[config.mk]
export PLATFORM = ihp-sg13g2
export DESIGN_NAME = seg_reg_bank
export DESIGN_NICKNAME = d
export VERILOG_FILES = /design/src/rtl/seg_reg_bank.sv
export SDC_FILE = /design/constraint.sdc
export NUM_CORES = 1
export LEC_CHECK = 0
export BUFFER_PORTS_ARGS = -buffer_cell sg13g2_buf_2
export CAP_MARGIN = 20
export CORE_MARGIN = 24
export CORE_UTILIZATION = 45
export CTS_CLUSTER_SIZE = 7
export DETAILED_ROUTE_END_ITERATION = 16
export PLACE_DENSITY = 0.78
export SLEW_MARGIN = 20
export SYNTH_ARGS = -nofsm -noshare
export SYNTH_HDL_FRONTEND = slang
export SYNTH_SLANG_ARGS = --single-unit
export TNS_END_PERCENT = 10
[constraint.sdc]
create_clock -name Clock -period 1.2 [get_ports Clock]
set_clock_uncertainty 0.1 [all_clocks]
set_input_delay 0.12 -clock Clock [delete_from_list [all_inputs] [get_ports Clock]]
set_output_delay 0.12 -clock Clock [all_outputs]
set_load 0.05 [all_outputs]
[src/rtl/seg_reg_bank.sv]
// seg_reg_bank: CHANNELS x WIDTH display register bank with addressed write, combinational
// read-back and a free-running scan engine driving a shared segment bus plus one-hot digit select.
// Latency: RdData combinational; ScanSeg/ScanSel/FrameTick registered, 1 cycle after idx/bank.
// Backpressure: none. Writes are always accepted; out-of-range addresses are dropped.
// Optional: define SEG_REG_BANK_BLINK_EN to add the BlinkMask input and a frame-counted blink phase.
module seg_reg_bank #(
    parameter int unsigned       WIDTH     = 7,
    parameter int unsigned       CHANNELS  = 4,
    parameter int unsigned       SCAN_DIV  = 16,
    parameter logic [WIDTH-1:0]  RESET_VAL = {WIDTH{1'b1}},
    localparam int unsigned      AW        = (CHANNELS > 1) ? $clog2(CHANNELS) : 1
) (
    input  logic                Clock,
    input  logic                Reset,
    input  logic                WrEn,
    input  logic [AW-1:0]       WrAddr,
    input  logic [WIDTH-1:0]    WrData,
    input  logic [AW-1:0]       RdAddr,
    output logic [WIDTH-1:0]    RdData,
    input  logic                Blank,
    output logic [WIDTH-1:0]    ScanSeg,
    output logic [CHANNELS-1:0] ScanSel,
    output logic                FrameTick
`ifdef SEG_REG_BANK_BLINK_EN
    ,
    input  logic [CHANNELS-1:0] BlinkMask
`endif
);

    localparam int unsigned PW     = (SCAN_DIV > 1) ? $clog2(SCAN_DIV) : 1;
    localparam logic [AW:0] CH_LIM = (AW+1)'(CHANNELS);

    logic [WIDTH-1:0]    bank [CHANNELS];
    logic [PW-1:0]       pre;
    logic [AW-1:0]       idx;
    logic                pre_last;
    logic                idx_last;
    logic                wrap_q;
    logic                blink_off;
    logic [CHANNELS-1:0] sel_onehot;

    assign pre_last   = (pre == PW'(SCAN_DIV - 1));
    assign idx_last   = (idx == AW'(CHANNELS - 1));
    assign sel_onehot = CHANNELS'(1) << idx;

    // Bank update: only in-range addresses write; every other entry holds.
    always_ff @(posedge Clock or posedge Reset) begin
        if (Reset) begin
            for (int i = 0; i < CHANNELS; i++) begin
                bank[i] <= RESET_VAL;
            end
        end else if (WrEn && ({1'b0, WrAddr} < CH_LIM)) begin
            bank[WrAddr] <= WrData;
        end
    end

    // Read-back is a plain mux; out-of-range addresses read as the reset pattern.
    always_comb begin
        RdData = RESET_VAL;
        if ({1'b0, RdAddr} < CH_LIM) begin
            RdData = bank[RdAddr];
        end
    end

    // Prescaler holds each channel for SCAN_DIV cycles, then steps idx with wrap.
    always_ff @(posedge Clock or posedge Reset) begin
        if (Reset) begin
            pre <= '0;
            idx <= '0;
        end else if (pre_last) begin
            pre <= '0;
            idx <= idx_last ? '0 : idx + 1'b1;
        end else begin
            pre <= pre + 1'b1;
        end
    end

`ifdef SEG_REG_BANK_BLINK_EN
    localparam int unsigned BLINK_DIV = 32;
    localparam int unsigned BW        = $clog2(BLINK_DIV);

    logic [BW-1:0] blink_cnt;

    // Frame counter for blinking; its MSB is the blink phase.
    always_ff @(posedge Clock or posedge Reset) begin
        if (Reset) begin
            blink_cnt <= '0;
        end else if (FrameTick) begin
            blink_cnt <= blink_cnt + 1'b1;
        end
    end

    assign blink_off = blink_cnt[BW-1] & BlinkMask[idx];
`else
    assign blink_off = 1'b0;
`endif

    // Pin register: segment bus and digit select lag idx/bank by one cycle;
    // FrameTick is delayed once more so it coincides with channel 0 on the pins.
    always_ff @(posedge Clock or posedge Reset) begin
        if (Reset) begin
            ScanSeg   <= RESET_VAL;
            ScanSel   <= '0;
            wrap_q    <= 1'b0;
            FrameTick <= 1'b0;
        end else begin
            wrap_q    <= pre_last & idx_last;
            FrameTick <= wrap_q;
            if (Blank) begin
                ScanSeg <= RESET_VAL;
                ScanSel <= '0;
            end else begin
                ScanSeg <= blink_off ? RESET_VAL : bank[idx];
                ScanSel <= sel_onehot;
            end
        end
    end

endmodule

==> results of run 1 <==
## power by group through the flow
stage / combinational [mW] / sequential [mW] / clock (mW)
3_3_place_gp: 0.438 / 2.40 / 0
4_1_cts: 0.465 / 2.38 / 0.614
3_5_place_dp: 0.448 / 2.41 / 0
2_1_floorplan: 0.330 / 2.38 / 0
5_1_grt: 0.497 / 2.40 / 0.671
6_report: 0.459 / 2.38 / 0.591
## layout by cell type, fill, tap and decap left out, types with 2 or more instances in the layout
master	count
dfrbpq_1	47
buf_2	36
o21ai_1	35
nand2_1	23
inv_1	18
mux4_1	14
buf_1	14
buf_4	10
dlygate4sd3_1	8
nor2b_1	7
xnor2_1	4
nor2_1	3
nor3_1	3
nand3b_1	2
nand3_1	2
## sequential cells by signal, indices dropped and copies added (netlist names)
| signal | cells |
|---|---|
| FrameTick | 1 |
| pre | 4 |
| ScanSel | 4 |
| ScanSeg | 7 |
| bank | 28 |
| wrap_q | 1 |
| idx | 2 |
## metrics by stage
| stage | utilization (%) | cell area, sq um | cells |
|---|---|---|---|
| 2_1_floorplan | - | 3860 | 174 |
| 3_3_place_gp | 51.8 | 4150 | 214 |
| 3_5_place_dp | 51.8 | 4150 | 214 |
| 4_1_cts | 55.1 | 4420 | 232 |
| 5_1_grt | 55.1 | 4420 | 232 |
| 6_report | 55.1 | 4420 | 232 |
## worst paths after layout
kind / slack [ps] / end / depth (start not counted)
setup / recovery: 170 / RdData[6] / 3
min in group Clock: 100 / FrameTick / 0
hold reg to reg: 100 / FrameTick / 0
max in group asynchronous: 620 / bank[22] / 4
setup reg to reg: 220 / idx[1] / 4
hold / removal: 60 / FrameTick / 2
## final cells by class
class	instances	share of cell area, %
clock buffer	9	2.96
clock inverter	1	0.123
inverter	18	2.26
multi-input combinational	97	29.0
sequential	47	52.1
timing repair buffer	60	13.5
## logic make-up (layout without fill, tap and decap cells)
logic type             count (synthesis)  in the layout
flip-flops                            47             47
AND/OR/NAND/NOR                       43             43
AO/OA/AOI/OAI                         35             35
buffers and inverters                 30             88
multiplexers                          14             14
XOR/XNOR                               5              5
## cells in the mapped netlist
cell,count,share of area (%)
mux4_1,14,14
nand3_1,2,0.47
nand2b_2,1,0.38
dfrbpq_1,47,60
buf_2,5,1.2
buf_1,2,0.38
inv_1,18,2.5
buf_4,3,1.1
nand4_1,1,0.28
nand2_1,23,4.3
buf_8,1,0.61
nand3b_1,2,0.66
or2_2,1,0.28
nor2b_1,7,1.6
buf_16,1,1.2
o21ai_1,35,8.2
nor3_1,3,0.71
nor2_1,3,0.56
xor2_1,1,0.38
xnor2_1,4,1.5
## metal layers
layer	up-vias	routed length [um]	part of all wire [%]	GRT usage (%)
Metal1	763	-	-	-
Metal5	-	0	0	0
Metal3	4	2760	45	7.13
Metal4	0	47	0.77	0
Metal2	590	3290	54	11.1
==> results summary, run 1 <==
The run finished with clean final reports. After floorplanning, the core was divided into 23 placement rows. The mean cell area of the mapped netlist is 22.2 sq um. The synthesized design contains 47 register bits. In this run the worst path has a maximum fanout of 3.

The combinational family with the most area after synthesis is multiplexers. The share of power burned in the clock network is 17.2%. The critical path goes through mux4_1 > inv_1 > buf_2. The worst slew margin relative to its limit came out at 91.1%. The worst endpoint required time is 980 ps. The power spent charging and discharging nets is 0.646 mW. The ratio of total power to cell area is 777 nW/um^2. The gate count of the mapped netlist is 174. Clock latency on the worst-skew pair, taken at its later pin, is 220 ps. The time the final worst path needs with I/O delays and setup is 1030 ps. The critical path is of the flip-flop to primary output type. The max-fanout violation count came out at 0. The layout-stage area growth over the synthesis result is 14.6%. The starting utilization of the core area is 48.1%. The initial antenna violation count came out at 0. The number of instances resized during post-cts repair came out at 0. The count of input and output buffers is 33.

The critical path starts at bank[13]. The number of top-level pins came out at 34. The period utilization is 85.6%. In the final timing run, aggregate negative setup slack is 0 ps.

In this run the worst hold path is classified as input pin to asynchronous set/reset pin. Before CTS, the worst setup slack after placement is 236 ps. The clock input transition at the sequential cells of the worst setup and hold paths is 40 ps.

The number of hold buffers added after CTS was 8. The total overflow left after global routing is 0. The switching share of power is 18.8%.

The fraction of layout instances using a drive strength above 1 is 21.6%. The share of synthesized area spent on multiplexers came out at 13.8%. The compound-cell area share of the yosys netlist came out at 8.24%. The number of buffers added by the clock tree synthesis step came out at 9. Summing the areas of all and, or, nand and nor instances in the mapped netlist gives 9.32% of the synthesized area.

The sum of buffers and inverters on the critical path is 2. The total wire length after detailed routing is 6100 um. Summing the areas of all xor and xnor instances in the mapped netlist gives 1.88% of the synthesized area. The worst-case setup margin in the final layout came out at 173 ps. The total of warnings raised by yosys is 1. Clock tree synthesis found a total of 47 sinks. The final net count came out at 248. The congestion estimate from routability-driven global placement came to 0.514.

The number of max-capacitance violations reported came out at 0. Counting the fill cells in the layout gives 426. The internal power of the cells totals 2.78 mW. The final number of max-transition violations came out at 0. The die is 141 um tall. The total setup buffers inserted after CTS came out at 0. The netlist area before placement is 3860 sq um.

The analysis attributes to cell leakage a power of 251 nW. The pin count of the biggest net entering global routing came out at 9. Setup violations remaining at the end of the flow were counted as 0. The detailed router's first-iteration violation count came out at 70. The critical register-to-register path startpoint is idx[0].

The x dimension of the die came out at 141 um. Combinational logic is responsible for 13.4% of the overall power. The number of nets in the synthesized netlist came out at 189.

The residual DRC count is 0. The via count of the first global-routing pass is 1,456. The tree is rooted in a buf_4. The sequential cell fraction of total power is 69.4%.

The area of the multi-input gates is 1280 sq um. The number of failing hold endpoints at the final stage came to 0. The total power consumption of the routed design came out at 3.43 mW.

The floorplan step defined a die boundary enclosing 19,800 sq um. The H-tree was split into 3 levels. The worst setup path is captured at a primary output. At the worst endpoint, the arrival time is 810 ps.

The count of nets left with antenna violations once routing finished came out at 0. The maximum cell stage delay along the critical path came out at 210 ps. The sequential area share after synthesis came out at 59.7%. The length of the first detailed-routing pass in iterations came out at 4. Setup repair after global routing left no endpoint under its margin.

The count of distinct cell types in the synthesized netlist came out at 20. IR analysis of the VDD net gives a maximum drop of 5440 uV. The first-pass GRT wire length is 9450 um. The final hold slack is 64.8 ps. The half-perimeter wire length after placement came out at 4750 um.

The routed wire length per instance came out at 26.3 um. The total via count in the routed design came out at 1,357. The core region is 8010 sq um.

The clock tree from TritonCTS is built. The tap cell count came out at 0. In the final layout, flip-flops and latches occupy 2300 sq um.

The worst setup path is launched from a flip-flop. The overall track demand over capacity in global routing came out at 4.45%. The transition time at the pin with the least slew margin is 224 ps. 0 antenna diodes ended up in the layout. The highest attainable clock frequency came out at 973 MHz.

The vias per cell came out at 5.85. The clock tree buffer depth came out at 2. The slowest stage of the critical path belongs to the cell mux4_1. Among cell families on the critical path, the largest total delay comes from multiplexers.
Power figures use the tool's default switching activity.
==> inputs of run 2 (changes only) <==
CORE_MARGIN = unset   (was 24)
PLACE_DENSITY = unset   (was 0.78)
PLACE_DENSITY_LB_ADDON = 0.05   (was unset)
==> results summary, run 2 (synthesized netlist as in run 1, its figures left out) <==
The run finished with clean final reports. In the layout the commonest cells are 47 x dfrbpq_1, 35 x o21ai_1, 35 x buf_2. The critical path in this run is classified as flip-flop to primary output. The initial antenna violation count is 0 (unchanged). The worst endpoint required time is 980 ps (about the same). The worst-case setup margin in the final layout was 180 ps (+7.02 ps). The clock tree from TritonCTS is built. Setup repair after global routing left no endpoint under its margin. The total via count in the routed design was 1,411 (+4.0%). The maximum cell stage delay along the critical path is 200 ps (about the same). The number of sinks driven by the clock tree is 47 (unchanged).

The global-route congestion overflow total is 0 (unchanged). The residual DRC count came out at 0 (unchanged). The half-perimeter wire length after placement came out at 4820 um (+1.4%). The clock tree buffer depth came out at 2 (unchanged). The worst min-delay path category is input pin to asynchronous set/reset pin. The number of instances resized during post-cts repair is 0 (unchanged). The pre-CTS worst setup slack is 219 ps (-17.3 ps). The height of the chip came out at 128 um (-9.2%). The remaining antenna violation count came out at 0 (unchanged). The library cell used most frequently in the layout, excluding fill and tap cells, is dfrbpq_1.

The x dimension of the die is 128 um (-9.2%). The number of filler instances in the final layout came to 474 (+11%). The via count of the first global-routing pass came out at 1,567 (+7.6%).

The routed wire length per instance came out at 26.7 um (+1.6%). In the final layout, the registers with the most flip-flops are bank (28), ScanSeg (7). The routed length on Metal2 came to 3410 um (+3.5%).

The largest vdd supply drop is 8610 uV (+58%). The worst setup path is launched from a flip-flop. The vias per cell came to 6.00 (+2.7%). The maximum level of the CTS H-tree is 3 (unchanged).

The area of the die came to 16,300 sq um (-18%). The layout-stage area growth over the synthesis result is 15.1%. The detailed router's first-iteration violation count is 74 (+5.7%). For this design, the slowest cell found on the critical path is dfrbpq_1. The transition time at the pin with the least slew margin is 237 ps (+12.9 ps). The length of the first detailed-routing pass in iterations was 4 (unchanged). The time the final worst path needs with I/O delays and setup came out at 1020 ps (-7.02 ps). The number of max-capacitance violations reported was 0 (unchanged). The clock input transition at the sequential cells of the worst setup and hold paths came to 40 ps (about the same). The leakage power summed over all cells is 269 nW (+7.3%). The worst setup path is captured at a primary output. The number of flip-flops under the largest register name was 28 (unchanged). The fraction of layout instances using a drive strength above 1 came out at 20.9% (-0.70 points). The cell sitting at the root of the clock tree is a buf_4.

The clock latency on the worst-skew pair is 220 ps (about the same). The max-fanout violation count is 0 (unchanged). The total wire length after detailed routing is 6280 um (+2.9%). The count of final setup violators came out at 0 (unchanged). The row count is 24 (+4.3%).

The routed length on Metal4 is 138 um (+190%). The number of top-level pins came out at 34 (unchanged). The pin count of the biggest net entering global routing came out at 9 (unchanged). The overall track demand over capacity in global routing was 5.73% (+1.3 points). The period utilization was 85.0% (-0.59 points). The ratio of total power to cell area is 773 nW/um^2 (-0.43%). The count of input and output buffers came out at 33 (unchanged). The final number of max-transition violations came out at 0 (unchanged). The routability congestion estimate was 0.481 (-6.4%).

Walking the worst path, the cells encountered are mux4_1 > inv_1 > buf_2. The starting utilization of the core area came to 46.1% (-2.0 points). The highest attainable clock frequency is 980 MHz (+0.69%). The area of the core is 8360 sq um (+4.3%). The worst slew margin relative to its limit came out at 90.5% (-0.51 points). The number of inserted diodes was 0 (unchanged). The largest driver fanout on the critical path is 3 (unchanged). The Metal3 wire length is 2730 um (-0.94%). The logic depth of the worst register-to-register path came out at 3 (-1). The number of buffers added by the clock tree synthesis step was 9 (unchanged). The first-pass GRT wire length was 10,000 um (+6.3%). The data arrival time of the critical path came out at 800 ps (about the same). The tap cell count came to 0 (unchanged). The total negative slack came out at 0 ps (unchanged). The final net count is 251 (+1.2%).

The number of failing hold endpoints at the final stage came out at 0 (unchanged). The register with the most flip-flops is bank.
[run 2: area by class of cell]
type                    count  area (sq um)  share of cell area [%]
multi-input cells          97          1280                    28.9
inverters                  18          99.8                    2.25
flip-flops and latches     47          2300                    51.9
repair buffers             63           617                    13.9
clock inverters             1          5.44                   0.123
clock buffers               9           131                    2.94
[run 2: per-stage QoR]
stage	util, %	std cells	instance area (sq um)	total power [mW]	hold WS (ps)
6_report	53.1	235	4440	3.43	57.7
5_1_grt	53.1	235	4440	3.56	40.0
4_1_cts	53.1	235	4440	3.46	44.4
3_5_place_dp	49.9	217	4170	2.86	88.6
3_3_place_gp	49.9	217	4170	2.84	88.3
2_1_floorplan	-	174	3860	2.71	74.7
[run 2: worst max-delay path: cells and delay by family (launching register included)]
family,cells,cell delay (ps)
buffers and inverters,2,180
DFF,1,200
muxes,1,190
[run 2: what timing repair did]
action                    4_1_cts  5_1_grt
hold endpoints to repair       31        0
setup buffers                   0        0
hold buffers                    8        0
[run 2: worst paths after layout]
kind / start / end / slack, ps
setup / recovery: bank[17] / RdData[3] / 180
hold / removal: Reset / bank[7] / 60
setup reg to reg: idx[1] / ScanSeg[1] / 240
hold reg to reg: wrap_q / FrameTick / 100
max in group asynchronous: Reset / ScanSeg[4] / 630
min in group Clock: WrAddr[0] / bank[25] / 80
[run 2: per-layer routing]
| metal | vias to the layer above | track usage [%] | part of all wire (%) |
|---|---|---|---|
| Metal1 | 766 | - | - |
| Metal2 | 624 | 14.7 | 54 |
| Metal3 | 21 | 8.88 | 44 |
| Metal4 | 0 | 0.0294 | 2.2 |
| Metal5 | - | 0 | 0 |
[run 2: report_power, final]
part	internal [mW]	total, mW	switching, mW
Combinational	0.197	0.460	0.262
Sequential	2.31	2.38	0.0710
Clock	0.278	0.592	0.314
Total	2.78	3.43	0.648
==> inputs of run 3 (changes only) <==
MAX_ROUTING_LAYER = Metal4   (was unset)
==> results summary, run 3 (synthesized netlist as in run 1, its figures left out) <==
The number of max-capacitance violations reported came out at 0 (unchanged). The number of instances resized during post-cts repair was 0 (unchanged). The clock latency on the worst-skew pair came out at 230 ps (about the same). The transition time at the pin with the least slew margin is 249 ps (+11.5 ps). The largest registers in the layout are bank (28), ScanSeg (7). The maximum level of the CTS H-tree is 3 (unchanged).

The pin count of the biggest net entering global routing came out at 9 (unchanged). The initial antenna violation count is 0 (unchanged). The final net count came to 251 (unchanged). The detailed router's first-iteration violation count was 80 (+8.1%). The register with the most flip-flops is bank. TritonCTS built the clock tree. The largest vdd supply drop was 8650 uV (+0.46%). The total wire length after detailed routing came to 6310 um (+0.49%).

The overall track demand over capacity in global routing came out at 7.97% (+2.2 points). In this run the top signal layer used is Metal4. The area of the die was 16,300 sq um (unchanged). The routed wire length per instance is 26.8 um (+0.49%).

The number of inserted diodes came to 0 (unchanged). The number of buffers added by the clock tree synthesis step is 9 (unchanged). The clock tree buffer depth came out at 2 (unchanged). The ratio of total power to cell area is 774 nW/um^2 (about the same). The number of top-level pins is 34 (unchanged). The worst endpoint required time was 980 ps (about the same).

The period utilization came out at 85.2% (+0.17 points). The clock input transition at the sequential cells of the worst setup and hold paths is 50 ps (about the same). The half-perimeter wire length after placement came out at 4820 um (unchanged). The run finished with clean final reports. The final number of max-transition violations is 0 (unchanged). The number of flip-flops under the largest register name came to 28 (unchanged). The fraction of layout instances using a drive strength above 1 is 20.9% (unchanged). The length of the first detailed-routing pass in iterations is 4 (unchanged).

The routability congestion estimate came out at 0.594 (+24%). The post-cts hold buffer count came to 8 (unchanged). The remaining antenna violation count came to 0 (unchanged).

The max-fanout violation count is 0 (unchanged). The height of the chip came out at 128 um (unchanged). The global-route congestion overflow total is 0 (unchanged).

The number of filler instances in the final layout is 474 (unchanged). The row count came to 24 (unchanged). The layout-stage area growth over the synthesis result was 15.1% (unchanged). The worst-case setup margin in the final layout is 178 ps (-2.08 ps). The time the final worst path needs with I/O delays and setup came out at 1020 ps (+2.08 ps). The worst setup path is of the flip-flop to primary output kind. The Metal3 wire length is 2750 um (+0.66%). The total setup buffers inserted after CTS is 0 (unchanged). The number of sinks driven by the clock tree came out at 47 (unchanged). The count of final setup violators came out at 0 (unchanged). The tap cell count is 0 (unchanged). The total negative slack is 0 ps (unchanged). The tree is rooted in a buf_4. The data arrival time of the critical path is 800 ps (about the same).

The routed length on Metal4 was 162 um (+17%). The total via count in the routed design came out at 1,449 (+2.7%). The pre-CTS worst setup slack is 219 ps (unchanged). The worst setup path is captured at a primary output. The vias per cell came to 6.17 (+2.7%). The worst slew margin relative to its limit came out at 90.1% (-0.46 points). The highest attainable clock frequency is 978 MHz (-0.20%). The starting utilization of the core area is 46.1% (unchanged). The area of the core was 8360 sq um (unchanged).

The residual DRC count is 0 (unchanged). In this run the worst hold path is classified as input pin to asynchronous set/reset pin. The core utilization of the finished layout came out at 53.1% (unchanged). The largest driver fanout on the critical path is 3 (unchanged). The number of failing hold endpoints at the final stage is 0 (unchanged). Setup repair after global routing left no endpoint under its margin.

The routed length on Metal2 is 3390 um (-0.32%). In the layout the commonest cells are 47 x dfrbpq_1, 35 x o21ai_1, 35 x buf_2. The via count of the first global-routing pass came out at 1,572 (+0.32%). The x dimension of the die is 128 um (unchanged). The first-pass GRT wire length was 10,100 um (+0.21%). The count of input and output buffers came out at 33 (unchanged). The leakage power summed over all cells is 269 nW (unchanged). Leaving out fill and tap cells, the most frequent cell in the layout is dfrbpq_1. The worst setup path is launched from a flip-flop.
-- run 3: final timing paths --
kind | startpoint | endpoint | slack [ps] | cells after the start
worst max-delay path | bank[17] | RdData[3] | 180 | 3
worst min-delay path | Reset | bank[7] | 60 | 2
worst max register to register | idx[0] | ScanSeg[1] | 230 | 3
worst min register to register | wrap_q | FrameTick | 100 | 0
max in group asynchronous | Reset | ScanSeg[4] | 630 | 4
min in group Clock | WrAddr[0] | bank[25] | 80 | 3
-- run 3: where the power goes --
group          total, mW  internal (mW)  switching [mW]
Sequential          2.38           2.31          0.0713
Clock              0.595          0.278           0.317
Combinational      0.460          0.197           0.263
-- run 3: critical path, cell delays in order (launching register included) --
cell and delay, ps:
dfrbpq_1 200, mux4_1 200, inv_1 40, buf_2 140
-- run 3: per-stage QoR --
stage | power (mW) | cell area (sq um) | std cells | hold slack, ps
floorplan | 2.71 | 3860 | 174 | 74.7
global placement | 2.84 | 4170 | 217 | 88.3
detailed placement | 2.86 | 4170 | 217 | 88.6
CTS | 3.46 | 4440 | 235 | 44.4
global route | 3.56 | 4440 | 235 | 40.0
finish | 3.43 | 4440 | 235 | 56.9
-- run 3: cell type report --
type                       count  area [sq um]  area share [%]
clock buffer                   9           131            2.94
clock inverter                 1          5.44           0.123
multi-input combinational     97          1280            28.9
inverter                      18          99.8            2.25
timing repair buffer          63           617            13.9
sequential                    47          2300            51.9
-- run 3: per-layer routing --
layer / global-route usage (%) / up-vias
Metal3: 8.88 / 32
Metal1: - / 766
Metal4: 0.0294 / 0
Metal5: - / -
Metal2: 14.7 / 651
